===== config.mk =====
export PLATFORM = ihp-sg13g2
export DESIGN_NAME = register_transfer_sequencer
export DESIGN_NICKNAME = d
export VERILOG_FILES = /design/src/rtl/register_transfer_sequencer.sv
export SDC_FILE = /design/constraint.sdc
export NUM_CORES = 1
export LEC_CHECK = 0
export BUFFER_PORTS_ARGS = -buffer_cell sg13g2_buf_4
export CAP_MARGIN = 20
export CORE_ASPECT_RATIO = 0.7
export CORE_MARGIN = 20
export CORE_UTILIZATION = 35
export DETAILED_ROUTE_END_ITERATION = 16
export SLEW_MARGIN = 15
export SYNTH_ARGS = -nofsm -noshare
export SYNTH_HDL_FRONTEND = slang
export SYNTH_SLANG_ARGS = --single-unit

===== constraint.sdc =====
create_clock -name clock_in -period 3.23 [get_ports clock_in]
set_clock_uncertainty 0.2 [all_clocks]
set_input_delay 0.1615 -clock clock_in [delete_from_list [all_inputs] [get_ports clock_in]]
set_output_delay 0.1615 -clock clock_in [all_outputs]
set_load 0.005 [all_outputs]

===== src/rtl/register_transfer_sequencer.sv =====
// Expands (source, destination) register-transfer commands into a DRIVE/LOAD/RELEASE
// sequence on the register control bus. Optional command FIFO: define SEQ_CMD_FIFO_EN.
module register_transfer_sequencer #(
  parameter int FIFO_DEPTH = 4
) (
  input  logic        clock_in,
  input  logic        reset_n_in,
  input  logic        cmd_valid_in,
  output logic        cmd_ready_out,
  input  logic [2:0]  cmd_src_in,
  input  logic [2:0]  cmd_dst_in,
  output logic [11:0] Register_Control_Bus,
  output logic        ext_drive_out,
  output logic        busy_out,
  output logic        done_out,
  output logic        err_out
);

  typedef enum logic [1:0] {IDLE, DRIVE, LOAD, RELEASE} state_t;

  localparam logic [2:0] SRC_EXT = 3'd6;

  state_t     state;
  logic [2:0] src_q;
  logic [2:0] dst_q;
  logic       accept;
  logic       illegal;
  logic       start;
  logic [2:0] start_src;
  logic [2:0] start_dst;

  assign accept  = cmd_valid_in && cmd_ready_out;
  assign illegal = (cmd_src_in == 3'd7) || (cmd_dst_in[2:1] == 2'b11);

  function automatic logic [11:0] oe_bits(input logic [2:0] s);
    oe_bits = '0;
    if (s < SRC_EXT) oe_bits[4'd6 + {1'b0, s}] = 1'b1;
  endfunction

  function automatic logic [11:0] load_bits(input logic [2:0] d);
    load_bits = '0;
    if (d < 3'd6) load_bits[d] = 1'b1;
  endfunction

`ifdef SEQ_CMD_FIFO_EN
  localparam int AW = $clog2(FIFO_DEPTH);

  logic [5:0]    mem [FIFO_DEPTH];
  logic [AW-1:0] wr_ptr;
  logic [AW-1:0] rd_ptr;
  logic [AW:0]   count;
  logic [AW:0]   occupancy;
  logic          staged;
  logic [2:0]    stage_src;
  logic [2:0]    stage_dst;
  logic          full;
  logic          empty;
  logic          push;
  logic          pop;

  // The stage register is the FIFO's output slot, so it counts toward occupancy.
  assign occupancy     = count + {{AW{1'b0}}, staged};
  assign full          = (occupancy == (AW + 1)'(FIFO_DEPTH));
  assign empty         = (count == '0);
  assign start         = staged && (state == IDLE);
  assign pop           = !empty && (!staged || start);
  assign cmd_ready_out = !full || start;
  assign push          = accept && !illegal;
  assign start_src     = stage_src;
  assign start_dst     = stage_dst;

  always_ff @(posedge clock_in) begin
    if (push) mem[wr_ptr] <= {cmd_src_in, cmd_dst_in};
  end

  always_ff @(posedge clock_in or negedge reset_n_in) begin
    if (!reset_n_in) begin
      wr_ptr    <= '0;
      rd_ptr    <= '0;
      count     <= '0;
      staged    <= 1'b0;
      stage_src <= '0;
      stage_dst <= '0;
    end else begin
      if (push) wr_ptr <= wr_ptr + 1'b1;
      if (pop) begin
        {stage_src, stage_dst} <= mem[rd_ptr];
        rd_ptr <= rd_ptr + 1'b1;
        staged <= 1'b1;
      end else if (start) begin
        staged <= 1'b0;
      end
      count <= count + {{AW{1'b0}}, push} - {{AW{1'b0}}, pop};
    end
  end
`else
  assign start         = accept && !illegal;
  assign start_src     = cmd_src_in;
  assign start_dst     = cmd_dst_in;
  assign cmd_ready_out = (state == IDLE);
`endif

  always_ff @(posedge clock_in or negedge reset_n_in) begin
    if (!reset_n_in) begin
      state                <= IDLE;
      src_q                <= '0;
      dst_q                <= '0;
      Register_Control_Bus <= '0;
      ext_drive_out        <= 1'b0;
      busy_out             <= 1'b0;
      done_out             <= 1'b0;
      err_out              <= 1'b0;
    end else begin
      done_out <= 1'b0;
      err_out  <= accept && illegal;
      unique case (state)
        IDLE: begin
          if (start) begin
            src_q                <= start_src;
            dst_q                <= start_dst;
            state                <= DRIVE;
            busy_out             <= 1'b1;
            Register_Control_Bus <= oe_bits(start_src);
            ext_drive_out        <= (start_src == SRC_EXT);
          end
        end
        // Source keeps driving while the destination load enable spans the falling edge.
        DRIVE: begin
          state                <= LOAD;
          Register_Control_Bus <= oe_bits(src_q) | load_bits(dst_q);
        end
        LOAD: begin
          state                <= RELEASE;
          Register_Control_Bus <= '0;
          ext_drive_out        <= 1'b0;
          done_out             <= 1'b1;
        end
        RELEASE: begin
          state    <= IDLE;
          busy_out <= 1'b0;
        end
        default: state <= IDLE;
      endcase
    end
  end

endmodule


==> run metrics, run 1 <==
Metal3 WL post-DR about 2100 microns; clk sinks 24; worst-margin pin slew 0.281 ns; Die Y around 110 microns; Critical Path RT around 3.1 ns; CTS Buf Count 5; number of diodes 0; final setup margin 1.60 ns; status finished clean; MaxCap Viol Count 0; largest net degree at the start of global routing 9; Yosys Warn Count 1; Synth Register Bits 24; RSZ-0062 raised after global routing false; worst-path fanout max 8; NumNets Final 180; IO Count 26; nature of the critical path endpoint register; final setup vio count 0; Peak VDD IR approximately 2600 uV; initial antenna violation count 0; Final HPWL DP ~3500 microns; crit path to ext_drive_out; die area approximately 0.014 sq mm; Mapped Cells 127; worst min path class input pin to register; commonest non-fill, non-tap cell in the layout buf_4; core footprint approximately 0.0057 sq mm; GRT Total Usage under 10%; Yosys top cell by area dfrbpq_1; htree depth 2; Reg-to-Reg End Register_Control_Bus[7]; Avg Cell Area, Syn 17.3 sq um; vias per cell around 6.3; Fin. Hold Viols 0; Mapped Nets between 100 and 150; Syn-to-layout area delta 25.8%; CP startpoint kind input pin; share of cells above drive strength 1 a little under a fifth; fin. max-slew vios 0; R2R Setup Slk around 1.8 ns; Cell Area, Synth about 0.0022 sq mm; Rows 16; GRT overflow 0; CP Class input pin to register; Pre-antenna DRT Iters 4; DRC viols 0; pins over their fanout limit 0; Root Buffer buf_4; deepest clock path buffer count 2; worst-skew pair later-pin latency 0.19 ns; wire length per cell around 25 microns; synth top area cells dfrbpq_1, mux2_1, nand3_1; Critical Path Start cmd_src_in[1]; initial drt markers approximately 100; post-synth top area share 53.4%; Final min period roughly 1.6 ns; RePlAce Congestion 0.501; first-pass GRT wire length between 7000 and 8000 microns; Seq/Total Area, Yosys a little over half; Antenna Nets Post-Route 0; maximum operating frequency approximately 600 MHz; Final Core Density 48.4%; r2r worst-path depth 5; r2r startpoint state[1]; commonest cells after routing, fill and taps aside buf_4, dfrbpq_1, nand3_1, o21ai_1, buf_1; TNS Setup 0 ns; routed via count about 1100; Final period util 50.5%; hold buffers post-CTS 8; vias in the first global route roughly 1100; total setup buffers inserted after CTS 0; Metal4 wire length 62 microns; post_cts resized 0; drt total wl 4280 microns; Initial Util between 30% and 40%; Worst Path Arrival approximately 1.5 ns; P_leak ~200 nW; Chip Width roughly 130 microns; register clock-pin slew on the reported worst setup and hold paths approximately 0.05 ns; DP Worst Slack roughly 1.8 ns; well tap count 0; pwr/cell area about 380 mW/mm^2; Slew HR about 90%; Unique masters post-synth 24; CTS tree built; IO buf count 25; Metal2 WL around 2100 microns
==> flip-flops by register name, summed over array words and instances (netlist names) <==
signal	count
done_out	1
state	2
Register_Control_Bus	12
err_out	1
ext_drive_out	1
src_q	3
busy_out	1
dst_q	3
==> routing by layer <==
| metal | vias to the layer above | part of all wire [%] | track usage [%] |
|---|---|---|---|
| Metal1 | 558 | - | - |
| Metal2 | 489 | 49 | 10.9 |
| Metal3 | 16 | 49 | 7.74 |
| Metal4 | 0 | 1.4 | 0 |
| Metal5 | - | 0 | 0 |
==> how the worst min path moves through the flow <==
stage                   from            end  slack, ns  depth (start not counted)
2_1_floorplan   cmd_valid_in        err_out       0.04                          2
3_3_place_gp   ext_drive_out  ext_drive_out        0.1                          2
3_5_place_dp        busy_out       busy_out        0.1                          2
4_1_cts        cmd_src_in[2]       src_q[2]      0.006                          3
5_1_grt        cmd_src_in[2]       src_q[2]       0.02                          3
6_report       cmd_src_in[2]       src_q[2]       0.02                          3
==> critical path, cell delays in order <==
cell	delay, ns
dlygate4sd3_1	0.36
buf_4	0.11
nand3_1	0.12
nand3_1	0.10
buf_1	0.18
buf_1	0.19
mux2_1	0.19
o21ai_1	0.08
==> where the power goes <==
group	switching [mW]	internal, mW
logic	0.148	0.159
registers	0.0646	0.555
clock network	0.0618	0.0571
total	0.274	0.771
==> layout make-up <==
| type | count | area, sq um |
|---|---|---|
| timing repair buffer | 45 | 581 |
| inverter | 11 | 59.9 |
| fill | 327 | 2950 |
| multi-input combinational | 84 | 882 |
| clock buffer | 5 | 72.6 |
| sequential | 24 | 1180 |
==> logic make-up after synthesis <==
| group | after synthesis | synth area share (%) |
|---|---|---|
| AO/OA/AOI/OAI | 27 | 12.3 |
| buffers and inverters | 19 | 6.59 |
| multiplexers | 8 | 6.59 |
| AND/OR/NAND/NOR | 48 | 20.5 |
| flip-flops | 24 | 53.4 |
| XOR/XNOR | 1 | 0.659 |
==> synth_stat cells, drive strengths merged <==
library cell	n
or4	3
a21oi	2
o21ai	14
nor3	4
xor2	1
nor2b	4
nand4	3
inv	11
a21o	3
nand3	14
nand3b	1
and2	2
buf	8
a22oi	8
and3	2
nor4	2
nor2	5
nand2	8
dfrbpq	24
mux2	8
==> stage by stage <==
stage | power (mW) | area [sq um] | hold WS [ns] | instances
floorplan | 0.790 | 2200 | 0.0432 | 127
global placement | 0.924 | 2570 | 0.0975 | 156
detailed placement | 0.930 | 2570 | 0.0969 | 156
CTS | 1.06 | 2770 | 0.00584 | 169
global route | 1.11 | 2770 | 0.0180 | 169
finish | 1.04 | 2770 | 0.0163 | 169
Note: power is estimated with default switching activity, not from simulation.
==> run 2, diff against run 1 <==
- ABC_AREA: not set -> 1
- clock period: 3.23 -> 1.4 ns (I/O delays scaled with it)
==> run 2 against run 1 <==
Effect of this change:
- critical path depth increased by 1
- worst setup slack got worse by 1.5 ns
- clock power increased by 130%
- non-clock buffer count decreased by 4
- global-route usage decreased by 0.40 points
- sequential power increased by 120%
- first-iteration DRC count decreased by 57%
- synthesized area decreased by 6.0%
- clock-buffer cell count unchanged
- critical path type unchanged
- largest cell class unchanged
==> run metrics, run 2 <==
Synth Register Bits 24; fillers between 300 and 400; Mapped Cells ~130; Pre-antenna DRT Iters 4; r2r worst-path depth 4; drt total wl slightly below 4000 microns; Worst Hold End Register_Control_Bus[5]; vias per cell ~5.7; GRT overflow 0; Yosys Warn Count 1; CP startpoint kind input pin; deepest clock path buffer count 2; Yosys top cell by area dfrbpq_1; pins over their fanout limit 0; die area about 0.014 sq mm; Avg Cell Area, Syn between 15 and 20 sq um; fin. max-slew vios 0; core footprint around 0.0055 sq mm; maximum operating frequency between 700 and 800 MHz; CP Class input pin to register; Comb power frac 28.5%; well tap count 0; MaxCap Viol Count 0; worst min path class register to register; first-pass GRT wire length around 6300 microns; commonest non-fill, non-tap cell in the layout nand2_1; Clk pwr share 11.7%; Syn-to-layout area delta 28.2%; wire length per cell 22.9 microns; Antenna Nets Post-Route 0; most frequent cell after synthesis nand2_1; Die Y approximately 100 microns; final setup vio count 0; clk sinks 24; RSZ-0062 raised after global routing false; most flop-heavy register Register_Control_Bus; hold wc startpoint Register_Control_Bus[5]; TNS Setup 0 ns; Chip Width between 100 and 150 microns; Final period util between 90% and 100%; Reg-to-Reg End err_out; Rows 16; routed via count between 900 and 1000; internal power around 1.7 mW; net switching power around 0.63 mW; htree depth 2; worst-path fanout max 8; worst-skew pair later-pin latency ~0.19 ns; GRT Total Usage between 4 and 5%; initial antenna violation count 0; CTS Buf Count 5; RePlAce Congestion slightly above 0.5; IO buf count 25; pwr/cell area approximately 880 mW/mm^2; status finished clean; Final min period 1.29 ns; hold depth 2; area of the multi-input gates approximately 770 sq um; nature of the critical path endpoint register; max reg flops 12; Worst Path Arrival 1.17 ns; Initial Util between 30% and 40%; post-synth top area share a little under three fifths; Slew HR about nine tenths; commonest cells after routing, fill and taps aside nand2_1, buf_4, dfrbpq_1, nand3_1, inv_1; initial drt markers 43; largest net degree at the start of global routing 9; NumNets Final between 150 and 200; Mapped Nets between 100 and 150; sequential share of power around three fifths; vias in the first global route roughly 1000; Unique masters post-synth 16; FF+latch area about 0.0012 sq mm; register clock-pin slew on the reported worst setup and hold paths approximately 0.04 ns; worst-margin pin slew between 0.2 and 0.3 ns; Critical Path RT about 1.3 ns; synth top area cells dfrbpq_1, nand2_1, nand3_1; Peak VDD IR between 6000 and 7000 uV; Seq/Total Area, Yosys between 50% and 60%; CTS tree built; r2r startpoint state[0]; IO Count 26; largest registers Register_Control_Bus (12), dst_q (3), src_q (3); Final HPWL DP about 3100 microns; number of diodes 0; Root Buffer buf_4; Most used DFF post-synth dfrbpq_1; top cells by count, synth nand2_1, dfrbpq_1, nand3_1; Final Core Density 47.9%; share of cells above drive strength 1 21.4%; Fin. Hold Viols 0; sw frac about 27%; R2R Setup Slk 0.11 ns; Cell Area, Synth around 0.0021 sq mm; P_leak slightly below 200 nW; DRC viols 0
-- run 2: changes by cell type in the layout (fill, tap and decap cells not counted), sizes merged, moves of 3 or more --
cell,before,now
nand4,3,10
o21ai,14,2
or4,3,0
nor2b,4,1
mux2,8,0
a22oi,8,0
nand2,8,44
nor2,5,9
buf,42,37
-- run 2: final cells by class --
cell class	count	share of cell area, %
flip-flops and latches	24	44.3
multi-input cells	90	29.1
clock buffers	5	2.73
repair buffers	41	21.2
inverters	13	2.67
-- run 2: power groups by stage --
stage               logic (mW)  clock network (mW)  registers, mW
global placement         0.631                   0           1.40
floorplan                0.393                   0           1.38
finish                   0.665               0.272           1.39
CTS                      0.671               0.282           1.40
detailed placement       0.648                   0           1.41
global route             0.757               0.302           1.42
-- run 2: cell families (layout without fill, tap and decap cells) --
group / count (synthesis) / count (layout) / share of synthesized area [%]
AND/OR/NAND/NOR: 82 / 82 / 33.4
flip-flops: 24 / 24 / 56.8
buffers and inverters: 17 / 59 / 5.87
AO/OA/AOI/OAI: 7 / 7 / 3.24
XOR/XNOR: 1 / 1 / 0.701
-- run 2: through the flow --
| step | total power [mW] | area, sq um | instances | hold WS, ns | setup slack, ns |
|---|---|---|---|---|---|
| 6_report | 2.33 | 2650 | 173 | 0.0915 | 0.107 |
| 4_1_cts | 2.35 | 2650 | 173 | 0.0945 | 0.0669 |
| 3_5_place_dp | 2.06 | 2430 | 159 | 0.0442 | 0.131 |
| 2_1_floorplan | 1.77 | 2070 | 131 | -0.0444 | 0.305 |
| 3_3_place_gp | 2.03 | 2430 | 159 | 0.0517 | 0.163 |
| 5_1_grt | 2.48 | 2650 | 173 | 0.106 | 0.0154 |
-- run 2: worst max-delay path by stage --
stage / startpoint / to / slack [ns] / depth (start not counted)
2_1_floorplan: state[0] / Register_Control_Bus[8] / 0.31 / 8
3_3_place_gp: state[1] / Register_Control_Bus[0] / 0.16 / 7
3_5_place_dp: state[1] / Register_Control_Bus[2] / 0.13 / 6
4_1_cts: cmd_src_in[2] / Register_Control_Bus[2] / 0.07 / 9
5_1_grt: cmd_src_in[2] / Register_Control_Bus[2] / 0.02 / 9
6_report: cmd_src_in[2] / Register_Control_Bus[2] / 0.11 / 9
-- run 2: critical path, stage by stage --
cell and delay, ns:
dlygate4sd3_1 0.35, buf_4 0.10, nand3_1 0.10, nand3_1 0.08
nand2_2 0.13, nand2_2 0.09, buf_2 0.13, nand2_1 0.07
nand2_1 0.04
-- run 2: metal layers --
metal	vias up	share of wire, %	global-route usage (%)	wire (microns)
Metal5	-	0	0	0
Metal4	0	1.4	0	55
Metal3	9	50	7.19	1980
Metal2	438	49	9.73	1930
Metal1	538	-	-	-
-- run 2: repair_timing --
item | CTS | global route
gates resized for setup | 0 | 1
setup buffers | 0 | 0
hold buffers | 9 | 0
endpoints found under the hold margin | 15 | 0
setup endpoints to repair | 0 | 8
==> run 3, diff against run 2 <==
- CORE_ASPECT_RATIO: 0.7 -> not set
- CORE_UTILIZATION: 35 -> 45
- PLACE_DENSITY: not set -> 0.72
==> run 3 against run 2 <==
Effect of this change:
- die area shrank 16%
- utilization rose by 13 points
- largest power group unchanged
- worst hold slack improved by 0.0060 ns
- total power decreased by 3.5%
- critical endpoint is now src_q[0]
- worst setup slack got worse by 0.0068 ns
- largest cell class unchanged
- critical path depth fell by 1
- flip-flop and latch count did not move
- clock power is 26% lower
- fmax is 0.52% lower
- sequential power hardly changed
==> run metrics, run 3 (same netlist as run 2, synthesis figures left out) <==
worst min path class register to register; CP startpoint kind input pin; GRT Total Usage roughly 5.0%; GRT overflow 0; RePlAce Congestion approximately 0.5; hold depth 2; r2r worst-path depth 5; register clock-pin slew on the reported worst setup and hold paths approximately 0.060 ns; placed cell count around 160; Fin. Hold Viols 0; worst-margin pin slew ~0.26 ns; Design Area, Final roughly 0.0026 sq mm; wire length per cell ~21 microns; pins over their fanout limit 0; deepest clock path buffer count 2; max reg flops 12; most used routing layer in global routing Metal2; Reg-to-Reg End Register_Control_Bus[3]; Die Y 108 microns; commonest non-fill, non-tap cell in the layout nand2_1; Final HPWL DP just under 3000 microns; DRC viols 0; largest net degree at the start of global routing 9; well tap count 0; Final period util between 90% and 100%; pwr/cell area 856 mW/mm^2; Worst Path Arrival ~1.2 ns; Critical Path RT 1.27 ns; CTS tree built; commonest cells after routing, fill and taps aside nand2_1, buf_4, dfrbpq_1, nand3_1, inv_1; core footprint between 0.004 and 0.005 sq mm; first-pass GRT wire length ~6000 microns; Metal4 Usage GRT 0%; total power 2.25 mW; vias in the first global route approximately 990; final setup vio count 0; final cell count without fillers about 170; Metal2 usage in global routing about 14%; CP Class input pin to register; initial drt markers between 70 and 80; routed via count around 990; Root Buffer buf_2; Rows 17; CTS Buf Count 5; Peak VDD IR around 5100 uV; worst-skew pair later-pin latency roughly 0.20 ns; total setup buffers inserted after CTS 0; die area 0.0116 sq mm; htree depth 2; largest registers Register_Control_Bus (12), dst_q (3), src_q (3); P_leak 122 nW; Final min period 1.30 ns; IO Count 26; Pre-antenna DRT Iters 4; Initial Util 47.9%; MaxCap Viol Count 0; most flop-heavy register Register_Control_Bus; share of cells above drive strength 1 21.4%; worst-path fanout max 8; status finished clean; IO buf count 25; initial antenna violation count 0; TNS Setup 0 ns; nature of the critical path endpoint register; Slew HR around 90%; R2R Setup Slk ~0.15 ns; fin. max-slew vios 0; number of diodes 0; hold wc startpoint Register_Control_Bus[5]; dpl cell area about 0.0024 sq mm; Chip Width 108 microns; clk sinks 24; drt total wl ~3700 microns; GR Metal3 Demand/Resource under 10%; Worst Hold End Register_Control_Bus[5]; r2r startpoint state[0]; NumNets Final 184; RSZ-0062 raised after global routing false; Syn-to-layout area delta 26.9%; vias per cell 5.73; Antenna Nets Post-Route 0; maximum operating frequency ~770 MHz
-- run 3: worst max-delay path by stage --
stage / start / end / slack (ns)
2_1_floorplan: state[0] / Register_Control_Bus[8] / 0.31
3_3_place_gp: state[0] / Register_Control_Bus[4] / 0.20
3_5_place_dp: state[0] / Register_Control_Bus[3] / 0.16
4_1_cts: cmd_src_in[2] / Register_Control_Bus[8] / 0.06
5_1_grt: state[0] / Register_Control_Bus[3] / 0.01
6_report: cmd_src_in[2] / src_q[0] / 0.10
-- run 3: area by class of cell --
| type | count | area, sq um |
|---|---|---|
| Sequential cell | 24 | 1180 |
| Inverter | 13 | 70.8 |
| Clock buffer | 5 | 45.4 |
| Multi-Input combinational cell | 90 | 773 |
| Fill cell | 226 | 1690 |
| Timing Repair Buffer | 41 | 562 |
-- run 3: metrics by stage --
stage / hold slack [ns] / utilization [%] / setup slack [ns]
detailed placement: 0.0305 / 56.3 / 0.159
finish: 0.0975 / 60.8 / 0.100
global placement: 0.0339 / 56.3 / 0.201
CTS: 0.101 / 60.8 / 0.0620
floorplan: -0.0444 / - / 0.305
global route: 0.120 / 60.8 / 0.0133
-- run 3: layer usage --
metal / wire length, microns / up-vias
Metal5: 0 / -
Metal4: 51 / 0
Metal3: 1460 / 11
Metal2: 2180 / 448
Metal1: - / 532
-- run 3: repair_timing --
action,CTS,global route
hold buffers,9,0
gates resized for setup,0,1
hold endpoints to repair,22,0
endpoints found under the setup margin,0,5
-- run 3: worst max-delay path, cell delays in order --
cell           delay, ns
dlygate4sd3_1       0.35
buf_4               0.10
nand3_1             0.12
nand3_1             0.09
buf_1               0.16
buf_1               0.16
nand2_1             0.07
o21ai_1             0.05
-- run 3: where the power goes --
part           internal, mW  switching, mW
sequential             1.26          0.121
clock                0.0714          0.131
combinational         0.306          0.358
total                  1.64          0.610
